===== config.mk =====
export PLATFORM = ihp-sg13g2
export DESIGN_NAME = button_conditioner_flat
export DESIGN_NICKNAME = d
export VERILOG_FILES = /design/src/rtl/button_conditioner_if.sv /design/src/rtl/button_conditioner.sv /design/src/flat_wrapper.sv
export SDC_FILE = /design/constraint.sdc
export NUM_CORES = 1
export LEC_CHECK = 0
export BUFFER_PORTS_ARGS = -buffer_cell sg13g2_buf_4
export CAP_MARGIN = 25
export CORE_AREA = 20 20 83 86
export CTS_CLUSTER_DIAMETER = 30
export DETAILED_ROUTE_END_ITERATION = 8
export DIE_AREA = 0 0 103 106
export SYNTH_ARGS = -nofsm -noshare
export SYNTH_HDL_FRONTEND = slang
export SYNTH_SLANG_ARGS = --single-unit

===== constraint.sdc =====
create_clock -name clk -period 0.8 [get_ports clk]
set_input_delay 0.08 -clock clk [delete_from_list [all_inputs] [get_ports clk]]
set_output_delay 0.08 -clock clk [all_outputs]
set_load 0.05 [all_outputs]

===== src/rtl/button_conditioner_if.sv =====
// Push-button conditioner bundle: raw pad input toward the conditioner,
// debounced level and event pulses back out.
interface button_conditioner_if;
    logic button_raw;
    logic button;
    logic press_pulse;
    logic release_pulse;
    logic long_pulse;

    modport master (
        output button_raw,
        input  button,
        input  press_pulse,
        input  release_pulse,
        input  long_pulse
    );

    modport slave (
        input  button_raw,
        output button,
        output press_pulse,
        output release_pulse,
        output long_pulse
    );
endinterface


===== src/rtl/button_conditioner.sv =====
// Synchronises and debounces a mechanical push-button, producing a clean
// level plus one-cycle press, release and long-press pulses.
module button_conditioner #(
    parameter int unsigned SYNC_STAGES       = 2,
    parameter int unsigned DEBOUNCE_CYCLES   = 4,
    parameter int unsigned LONG_PRESS_CYCLES = 20
) (
    input  logic                 clk,
    input  logic                 reset,
    button_conditioner_if.slave  bus
);
    localparam int unsigned CNT_W  = (DEBOUNCE_CYCLES > 1) ? $clog2(DEBOUNCE_CYCLES) : 1;
    localparam int unsigned LCNT_W = $clog2(LONG_PRESS_CYCLES);
    localparam logic [CNT_W-1:0]  CNT_MAX  = CNT_W'(DEBOUNCE_CYCLES - 1);
    localparam logic [LCNT_W-1:0] LCNT_MAX = LCNT_W'(LONG_PRESS_CYCLES - 1);

    typedef enum logic [1:0] {
        IDLE         = 2'd0,
        PRESS_WAIT   = 2'd1,
        PRESSED      = 2'd2,
        RELEASE_WAIT = 2'd3
    } state_e;

    logic [SYNC_STAGES-1:0] sync_q, sync_d;
    state_e                 state_q, state_d;
    logic [CNT_W-1:0]       cnt_q, cnt_d;
    logic [LCNT_W-1:0]      lcnt_q, lcnt_d;
    logic                   fired_q, fired_d;
    logic                   button_q, button_d;
    logic                   press_q, press_d;
    logic                   release_q, release_d;
    logic                   long_q, long_d;
    logic                   s;

    assign sync_d = {sync_q[SYNC_STAGES-2:0], bus.button_raw};
    assign s      = sync_q[SYNC_STAGES-1];

    // Next-state: debounce FSM plus hold timer running while the level is high
    always_comb begin
        state_d   = state_q;
        cnt_d     = cnt_q;
        lcnt_d    = lcnt_q;
        fired_d   = fired_q;
        button_d  = button_q;
        press_d   = 1'b0;
        release_d = 1'b0;
        long_d    = 1'b0;

        if (button_q) begin
            if (lcnt_q < LCNT_MAX) begin
                lcnt_d = lcnt_q + LCNT_W'(1);
            end else if (!fired_q) begin
                long_d  = 1'b1;
                fired_d = 1'b1;
            end
        end

        case (state_q)
            IDLE: begin
                if (s) begin
                    state_d = PRESS_WAIT;
                    cnt_d   = '0;
                end
            end
            PRESS_WAIT: begin
                if (!s) begin
                    state_d = IDLE;
                end else if (cnt_q == CNT_MAX) begin
                    state_d  = PRESSED;
                    button_d = 1'b1;
                    press_d  = 1'b1;
                    lcnt_d   = '0;
                    fired_d  = 1'b0;
                end else begin
                    cnt_d = cnt_q + CNT_W'(1);
                end
            end
            PRESSED: begin
                if (!s) begin
                    state_d = RELEASE_WAIT;
                    cnt_d   = '0;
                end
            end
            RELEASE_WAIT: begin
                // A return to high is a bounce; the hold timer keeps running
                if (s) begin
                    state_d = PRESSED;
                end else if (cnt_q == CNT_MAX) begin
                    state_d   = IDLE;
                    button_d  = 1'b0;
                    release_d = 1'b1;
                end else begin
                    cnt_d = cnt_q + CNT_W'(1);
                end
            end
            default: begin
                state_d   = IDLE;
                button_d  = 1'b0;
                press_d   = 1'b0;
                release_d = 1'b0;
                long_d    = 1'b0;
            end
        endcase
    end

    always_ff @(posedge clk) begin
        if (reset) begin
            sync_q    <= '0;
            state_q   <= IDLE;
            cnt_q     <= '0;
            lcnt_q    <= '0;
            fired_q   <= 1'b0;
            button_q  <= 1'b0;
            press_q   <= 1'b0;
            release_q <= 1'b0;
            long_q    <= 1'b0;
        end else begin
            sync_q    <= sync_d;
            state_q   <= state_d;
            cnt_q     <= cnt_d;
            lcnt_q    <= lcnt_d;
            fired_q   <= fired_d;
            button_q  <= button_d;
            press_q   <= press_d;
            release_q <= release_d;
            long_q    <= long_d;
        end
    end

    assign bus.button        = button_q;
    assign bus.press_pulse   = press_q;
    assign bus.release_pulse = release_q;
    assign bus.long_pulse    = long_q;
endmodule


===== src/flat_wrapper.sv =====
// flat-port wrapper written by rule: the top's interface ports become plain ports
module button_conditioner_flat 
#(
    parameter int unsigned SYNC_STAGES       = 2,
    parameter int unsigned DEBOUNCE_CYCLES   = 4,
    parameter int unsigned LONG_PRESS_CYCLES = 20
)
  (clk, reset, bus_button_raw, bus_button, bus_press_pulse, bus_release_pulse, bus_long_pulse);
  button_conditioner_if bus_i ();
  input  logic clk;
  input  logic reset;
  input wire logic [$bits(bus_i.button_raw)-1:0] bus_button_raw;
  output wire logic [$bits(bus_i.button)-1:0] bus_button;
  output wire logic [$bits(bus_i.press_pulse)-1:0] bus_press_pulse;
  output wire logic [$bits(bus_i.release_pulse)-1:0] bus_release_pulse;
  output wire logic [$bits(bus_i.long_pulse)-1:0] bus_long_pulse;
  assign bus_i.button_raw = bus_button_raw;
  assign bus_button = bus_i.button;
  assign bus_press_pulse = bus_i.press_pulse;
  assign bus_release_pulse = bus_i.release_pulse;
  assign bus_long_pulse = bus_i.long_pulse;
  button_conditioner #(.SYNC_STAGES(SYNC_STAGES), .DEBOUNCE_CYCLES(DEBOUNCE_CYCLES), .LONG_PRESS_CYCLES(LONG_PRESS_CYCLES)) u_core (.clk(clk), .reset(reset), .bus(bus_i));
endmodule

==> results of run 1 <==
flip-flops by register name (all words and copies together), names as in the netlist:
| register | cells |
|---|---|
| u_core.bus.press_pulse | 1 |
| u_core.bus.button | 1 |
| u_core.fired_q | 1 |
| u_core.sync_q | 2 |
| u_core.lcnt_q | 5 |
| u_core.bus.long_pulse | 1 |
| u_core.bus.release_pulse | 1 |
| u_core.state_q | 2 |
| u_core.cnt_q | 2 |
logic make-up after synthesis:
group | Yosys count | share of synthesized area
buf+inv | 9 | 0.0514
xor+xnor | 4 | 0.0432
flops | 16 | 0.584
compound gates | 13 | 0.0959
other cells | 1 | 0.00541
simple gates | 30 | 0.220
worst paths after layout:
kind / to / slack (ps) / cells past startpoint
max: u_core.bus.button / -2 / 5
min: u_core.sync_q[0] / 30 / 2
max reg2reg: u_core.bus.button / -2 / 5
min reg2reg: u_core.bus.long_pulse / 270 / 1
what timing repair did:
| action | in CTS | in global routing |
|---|---|---|
| pin swaps | 2 | 5 |
| setup buffers | 1 | 1 |
| endpoints found under the setup margin | 1 | 11 |
| resized for setup | 2 | 14 |
synthesized netlist by cell type:
cell type / number
buf_1: 1
a21oi_1: 7
nand2_1: 3
nor3_1: 4
nor3_2: 3
dfrbpq_1: 16
nor2_2: 2
nand2b_1: 1
nor4_1: 2
tiehi: 1
and3_1: 1
nand3_1: 4
nor2b_1: 4
or2_1: 1
buf_8: 1
inv_1: 7
nand4_1: 1
and2_1: 1
xor2_1: 1
o21ai_1: 4
xnor2_1: 3
nor2_1: 3
a21oi_2: 2
power breakdown:
group          switching, uW  total [uW]  internal [uW]
logic                   25.3        43.6           18.3
clock network            189         354            165
registers               2.02        1090           1090
total                    216        1490           1270
cell type report:
class | instances | area, sq um | area share
Clock buffer | 8 | 67.1 | 0.0389
Tie cell | 16 | 116 | 0.0673
Inverter | 7 | 38.1 | 0.0221
Multi-Input combinational cell | 47 | 503 | 0.291
Timing Repair Buffer | 16 | 201 | 0.117
Sequential cell | 16 | 800 | 0.464
per-layer routing:
metal / GRT usage / vias up / share of wire
Metal3: 0.0438 / 0 / 0.40
Metal5: 0 / - / 0
Metal1: - / 314 / -
Metal4: 0 / 0 / 0
Metal2: 0.0708 / 223 / 0.60
through the flow:
step                      hold slack (ps)  setup TNS [ps]  utilization  setup slack [ps]
after floorplan                       170               0            -              17.3
after global routing                 8.98            -131        0.457             -54.9
after CTS                            26.4               0        0.441              8.75
after detailed placement              236           -7.32        0.420             -7.32
final                                34.1           -2.42        0.457             -2.42
after global placement                235               0        0.420              14.8
==> results.md, run 1 <==
- Worst VDD drop: 4.93 mV
- FILL cells: roughly 230
- DR pass1 iterations: 4
- Max incr delay on CP: roughly 210 ps
- Crit-path cells: nand3_1 -> buf_2 -> o21ai_1 -> o21ai_1 -> nor2b_2
- Clock Sinks: 16
- Final nets: roughly 110
- Chip height: roughly 110 microns
- Setup ws final: -2.42 ps
- Achievable Freq: 1.25 GHz
- Final setup viols: 1
- Outcome: finished with violations
- Vias in the first global route: ~540
- Max-fanout violation count: 0
- Largest net degree at the start of global routing: 7
- Most frequent cells in the layout: tiehi (16), buf_1 (9), dfrbpq_2 (9)
- Via count: approximately 540
- Die area: about 11,000 sq um
- Max-cap violations: 0
- Fin. max-slew vios: 0
- Non-Filler Instances: 110
- CP Launch Point: u_core.cnt_q[1]
- Non-Filler Cell Area, Final: 1730 sq um
- Grt total ovfl: 0
- Failing checks: setup timing
- Area grow syn2layout: 28.5%
- WP buf/inv: 1
- Synth area leaders: dfrbpq_1 (58%), a21oi_1 (4.7%), nor3_2 (3.6%), xnor2_1 (3.2%), inv_1 (2.8%)
- Tapcell Cnt: 0
- Top cell type's share of synthesized area: 0.584
- Distinct cells, synth: 23
- Share of cells above drive strength 1: 0.318
- WL Metal4: 0 microns
- Initial antenna violation count: 0
- Average vias per placed instance: between 4 and 5
- Worst Tran Pin Value: between 150 and 200 ps
- Fin crit share: 1.00
- Fin. Hold Viols: 0
- Die Width: about 100 microns
- Antenna Nets Post-Route: 0
- Port bufs: 6
- Mapped Avg Cell Area: approximately 18 sq um
- Reg2reg start: u_core.cnt_q[1]
- DRC violations left: 0
- Wire length on Metal2: ~1.2 mm
- Dpl hpwl: about 1.3 mm
- Wire length of the first global-routing pass: ~3.2 mm
- Clk buf depth: 2
- Clk_skew: between 2 and 3 ps
- Hold wc startpoint: reset
- Initial Utilization: 0.356
- Worst setup SP type: flop
- CTS buffer count: 5
- Top Ports: 7
- Power Density: ~860 nW/um^2
- Register area share after synthesis: 0.584
- Core Area: approximately 3800 sq um
- Final WL: a little under 2 mm
- Worst-path clk slew: ~50 ps
- Slowest CP cell: dfrbpq_2
- Root buffer cell: buf_2
- Most frequent CP cell: o21ai_1
- DR WL/cell: between 15 and 20 microns
- CTS tree: built
- Worst hold-check path type: in2reg
- Most common cell after layout, fill and taps aside: tiehi
- Worst-Skew Late Latency: ~190 ps
- Initial drt markers: 45
- CP top delay family: simple AND/OR/NAND/NOR gates
- Placed cell areas: between 1500 and 2000 sq um
- Post-layout min period: roughly 800 ps
- Hold_buf cts: 0
- Cell Area, Synth: 1340 sq um
- Overall power: around 1500 uW
- # rows: 16
- Total GRT Usage: 0.0276
- #FFs+latches synth: 16
- H-Tree Depth: 2
- Crit Path Class: reg2reg
- Yosys warning total: 1
- ANT cells: 0
- Slew HR: 0.940
- Post-synthesis instance total: 73
- Lkg Pwr: around 0.14 uW
- RSZ-0062 raised after global routing: yes
- Post-synth top area cell: dfrbpq_1
- CP required: 880 ps
- Arrival time worst endpoint: 880 ps
- Max FO, Critical Path: 4
- Routability Congestion: approximately 0.47
- Critical Path Sink Type: flop
- Placed cell count: 100
- Metal3 wire len: roughly 800 microns
Note: power is estimated with default switching activity, not from simulation.
==> inputs of run 2 (changes only) <==
--- a/config.mk
+++ b/config.mk
@@ -11,6 +11,7 @@
 export CTS_CLUSTER_DIAMETER = 30
 export DETAILED_ROUTE_END_ITERATION = 8
 export DIE_AREA = 0 0 103 106
+export PLACE_DENSITY_LB_ADDON = 0.2
 export SYNTH_ARGS = -nofsm -noshare
 export SYNTH_HDL_FRONTEND = slang
 export SYNTH_SLANG_ARGS = --single-unit
==> results.md, run 2 (synthesis gave the netlist of run 1 again) <==
- Largest net degree at the start of global routing: 9
- Area grow syn2layout: 25.7%
- Final nets: 114
- Via count: 552
- Vias in the first global route: about 550
- Worst-path clk slew: approximately 50 ps
- DR WL/cell: between 15 and 20 microns
- Critical Path Sink Type: flop
- # rows: 16
- CTS tree: built
- DRC violations left: 0
- Worst VDD drop: 6.63 mV
- Slowest CP cell: dfrbpq_2
- Fin crit share: 0.959
- Initial antenna violation count: 0
- Initial drt markers: 47
- Fin. Hold Viols: 0
- Placed cell areas: ~1600 sq um
- Chip height: 106 microns
- Crit Path Class: reg2reg
- Outcome: finished clean
- Max-fanout violation count: 0
- Post-layout min period: 768 ps
- Max incr delay on CP: between 200 and 250 ps
- Non-Filler Cell Area, Final: 1690 sq um
- H-Tree Depth: 2
- Core Area: about 3800 sq um
- Max FFs per register: 5
- Most frequent cells in the layout: tiehi (16), buf_1 (13), dfrbpq_1 (11)
- Worst-Skew Late Latency: roughly 180 ps
- Dpl hpwl: 1.37 mm
- Die area: ~11,000 sq um
- Antenna Nets Post-Route: 0
- Tapcell Cnt: 0
- Final WL: roughly 1.8 mm
- Top Ports: 7
- Max-cap violations: 0
- Crit-path cells: nand3_1 -> nor3_2 -> xnor2_1 -> nor2_2
- Slew HR: 0.943
- Largest Register: u_core.lcnt_q
- Clock Sinks: 16
- Power Density: roughly 870 nW/um^2
- Wire length of the first global-routing pass: about 3.1 mm
- Arrival time worst endpoint: between 800 and 900 ps
- Dpl ws: 10.3 ps
- Worst hold-check path type: in2reg
- Routability Congestion: approximately 0.47
- Max FO, Critical Path: 7
- Worst setup SP type: flop
- Clk_skew: around 4.8 ps
- Initial Utilization: 0.356
- Fin. max-slew vios: 0
- Share of cells above drive strength 1: 0.250
- Average vias per placed instance: between 4 and 5
- Most common cell after layout, fill and taps aside: tiehi
- Final setup viols: 0
- Setup ws final: approximately 32 ps
- WP buf/inv: 0
- Root buffer cell: buf_2
- Port bufs: 6
- Achievable Freq: approximately 1.3 GHz
- CP top delay family: simple AND/OR/NAND/NOR gates
- CTS buffer count: 5
- DR pass1 iterations: 4
- Worst Tran Pin Value: about 140 ps
- FILL cells: around 240
- Die Width: ~100 microns
- Total GRT Usage: 0.0274
- Grt total ovfl: 0
- Lkg Pwr: roughly 0.14 uW
- CP required: between 800 and 900 ps
- ANT cells: 0
- Clk buf depth: 2
- Hold_buf cts: 0
- RSZ-0062 raised after global routing: yes
## run 2: cell count changes in the layout (fill, tap and decap cells not counted), sizes merged
cell  delta
buf      +2
## run 2: where the power goes
group / switching (uW) / total, uW / internal, uW
registers: 2.49 / 1090 / 1090
clock network: 174 / 340 / 165
logic: 24.2 / 38.5 / 14.3
## run 2: area by class of cell
cell class	instances	area, sq um	area share
Clock buffer	8	67.1	0.0398
Inverter	7	38.1	0.0226
Multi-Input combinational cell	47	495	0.294
Sequential cell	16	793	0.470
Tie cell	16	116	0.0688
Timing Repair Buffer	18	178	0.105
## run 2: worst reg2reg max path, stage delays in order, from the launching register on
cell	delay (ps)
dfrbpq_2	230
nand3_1	150
nor3_2	110
xnor2_1	120
nor2_2	50
## run 2: path summary, 6_finish.rpt
check	slack, ps	start	endpoint	cells past startpoint
worst max-delay path	30	u_core.bus.button	u_core.lcnt_q[3]	4
worst min-delay path	40	bus_button_raw	u_core.sync_q[0]	2
worst max register to register	30	u_core.bus.button	u_core.lcnt_q[3]	4
worst min register to register	260	u_core.fired_q	u_core.bus.long_pulse	1
## run 2: layer usage
| metal | share of wire | vias up | routed length (microns) | GRT usage |
|---|---|---|---|---|
| Metal4 | 0.013 | 0 | 24 | 0 |
| Metal2 | 0.55 | 233 | 1000 | 0.0717 |
| Metal3 | 0.44 | 4 | 794 | 0.0421 |
| Metal1 | - | 315 | - | - |
| Metal5 | 0 | - | 0 | 0 |
## run 2: what timing repair did
| item | CTS | global route |
|---|---|---|
| pin swaps | 0 | 11 |
| endpoints found under the setup margin | 2 | 11 |
| setup buffers | 0 | 1 |
| gates resized for setup | 1 | 8 |
## run 2: metrics by stage
| step | power, uW | cells | util | setup TNS, ps | hold slack (ps) |
|---|---|---|---|---|---|
| after floorplan | 1130 | 88 | - | 0 | 170 |
| after global placement | 1140 | 103 | 0.421 | 0 | 233 |
| after detailed placement | 1140 | 103 | 0.421 | 0 | 234 |
| after CTS | 1480 | 111 | 0.439 | 0 | 32.3 |
| after global routing | 1520 | 112 | 0.447 | -71.1 | 18.5 |
| final | 1470 | 112 | 0.447 | 0 | 39.7 |
==> inputs of run 3 (changes only) <==
--- a/config.mk
+++ b/config.mk
@@ -5,6 +5,7 @@
 export SDC_FILE = /design/constraint.sdc
 export NUM_CORES = 1
 export LEC_CHECK = 0
+export ABC_AREA = 1
 export BUFFER_PORTS_ARGS = -buffer_cell sg13g2_buf_4
 export CAP_MARGIN = 25
 export CORE_AREA = 20 20 83 86
==> results.md, run 3 <==
- Compound-Gate Fraction of Synth Area: 0.0787
- FILL cells: around 250
- Root buffer cell: buf_2
- ANT cells: 0
- Post-synthesis instance total: between 70 and 80
- Non-Filler Cell Area, Final: around 1600 sq um
- Max-cap violations: 0
- Via count: approximately 530
- P_sw: about 210 uW
- Die Width: slightly above 100 microns
- Register area share after synthesis: 0.618
- Crit Path Class: reg2reg
- Largest net degree at the start of global routing: 8
- Clock power frac: 0.237
- Antenna Nets Post-Route: 0
- Non-Filler Instances: ~110
- Clock Sinks: 16
- H-Tree Depth: 2
- Cell Area, Synth: between 1000 and 1500 sq um
- Worst VDD drop: 4.14 mV
- Largest family of logic cells by synthesized area: simple AND/OR/NAND/NOR gates
- Most numerous cell in the Yosys netlist: dfrbpq_1
- Share of cells above drive strength 1: 0.204
- Clk_skew: ~6 ps
- Average vias per placed instance: slightly below 5
- Hold_ws: 35.0 ps
- DR pass1 iterations: 4
- Hold_buf cts: 0
- Total GRT Usage: 0.0263
- Synth Flop Type: dfrbpq_1
- Most frequent cells in the layout: tiehi (16), inv_1 (11), dfrbpq_1 (11)
- Sw Ratio: 0.142
- Max FO, Critical Path: 5
- Xor/xnor cell area share of the yosys netlist: 0.0114
- Post-synth top area cell: dfrbpq_1
- Dpl hpwl: roughly 1.2 mm
- Fin crit share: 0.925
- RSZ-0062 raised after global routing: yes
- Vias in the first global route: between 500 and 600
- Worst-Skew Late Latency: between 150 and 200 ps
- Wire length of the first global-routing pass: between 2 and 3 mm
- Worst-path clk slew: around 50 ps
- Simple-gate share of the synthesized area: 0.226
- Synth cell count leaders: dfrbpq_1 (16), inv_1 (11), a21oi_1 (9)
- Achievable Freq: 1.35 GHz
- Initial antenna violation count: 0
- Dpl ws: roughly 55 ps
- Grt total ovfl: 0
- Fin. max-slew vios: 0
- Chip height: roughly 110 microns
- Core Area: 3770 sq um
- Largest Register: u_core.lcnt_q
- #FFs+latches synth: 16
- Outcome: finished clean
- Critical Path Sink Type: flop
- DRC violations left: 0
- Combinational group share of total power: 0.024
- Distinct cells, synth: 17
- Initial Utilization: 0.336
- Initial drt markers: 26
- Max FFs per register: 5
- Clk buf depth: 2
- Arrival time worst endpoint: 810 ps
- Max-fanout violation count: 0
- Post-layout min period: 740 ps
- Top Ports: 7
- Sequential share of power: 0.739
- Worst hold-check path type: in2reg
- Mapped Avg Cell Area: approximately 17 sq um
- Worst setup SP type: flop
- Tapcell Cnt: 0
- Worst Tran Pin Value: 164 ps
- Mux share of post-synthesis cell area: 0
- CTS tree: built
- Setup ws final: between 50 and 60 ps
- DR WL/cell: 15.8 microns
- Internal power: roughly 1300 uW
- Routability Congestion: roughly 0.47
- CP required: 870 ps
- Port bufs: 6
- Final WL: about 1.7 mm
- Area of the multi-input gates: 401 sq um
- Placed cell count: between 90 and 100
- Yosys warning total: 1
- Top cell type's share of synthesized area: 0.618
- # rows: 16
- Final nets: 110
- CTS buffer count: 5
- Synth area leaders: dfrbpq_1 (62%), a21oi_1 (6.4%), inv_1 (4.7%), nand2_1 (4.6%), nand3_1 (4.3%)
- Fin. Hold Viols: 0
- Area grow syn2layout: 23.6%
- Seq. cell area: ~800 sq um
- Most common cell after layout, fill and taps aside: tiehi
- Die area: 10,900 sq um
- Setup TNS: 0 ps
- Lkg Pwr: roughly 0.14 uW
- Final setup viols: 0
- Placed cell areas: between 1000 and 1500 sq um
- Slew HR: 0.935
- Power Density: between 900 and 1000 nW/um^2
run 3: metrics by stage:
step	utilization	power, uW
floorplan	-	1130
global placement	0.390	1140
detailed placement	0.390	1140
CTS	0.408	1480
global route	0.415	1520
finish	0.415	1470
run 3: kinds of logic (layout without fill, tap and decap cells):
| group | Yosys count | in the layout |
|---|---|---|
| xor gates and xnor gates | 1 | 1 |
| AOI/OAI and AO/OA | 11 | 11 |
| and+or+nand+nor | 33 | 33 |
| other | 1 | 16 |
| buffers and inverters | 13 | 31 |
| DFF | 16 | 16 |
run 3: path summary, 6_finish.rpt:
kind                                        start                     to  slack [ps]  depth (start not counted)
worst max-delay path            u_core.state_q[0]      u_core.bus.button          60                          5
worst min-delay path               bus_button_raw       u_core.sync_q[0]          30                          2
worst max register to register  u_core.state_q[0]      u_core.bus.button          60                          5
worst min register to register     u_core.fired_q  u_core.bus.long_pulse         260                          1
run 3: cell type report:
cell class | instances | area share
tie | 16 | 0.0741
multi-input combinational | 45 | 0.256
clock buffer | 8 | 0.0428
inverter | 12 | 0.0428
sequential | 16 | 0.506
timing repair buffer | 11 | 0.0787
run 3: per-layer routing:
metal / part of all wire / vias up / GRT usage / wire [microns]
Metal1: - / 298 / - / -
Metal2: 0.52 / 225 / 0.0648 / 882
Metal3: 0.45 / 10 / 0.0425 / 759
Metal4: 0.035 / 0 / 0.00138 / 59
Metal5: 0 / - / 0 / 0
run 3: what timing repair did:
item | 4_1_cts | 5_1_grt
gates resized for setup | 0 | 4
endpoints found under the setup margin | 0 | 9
setup buffers | 0 | 3
run 3: critical path: stages (launching register included):
cell and delay (ps):
dfrbpq_2 200, nand3_1 140, inv_2 80, nand3_1 110, nand2_1 50, a21oi_1 30
run 3: power by group through the flow:
stage / Sequential, uW / Clock [uW] / Combinational, uW
after floorplan: 1100 / 0 / 25.3
after global placement: 1100 / 0 / 34.0
after detailed placement: 1100 / 0 / 34.4
after CTS: 1080 / 361 / 34.6
after global routing: 1080 / 395 / 41.7
final: 1090 / 349 / 35.4
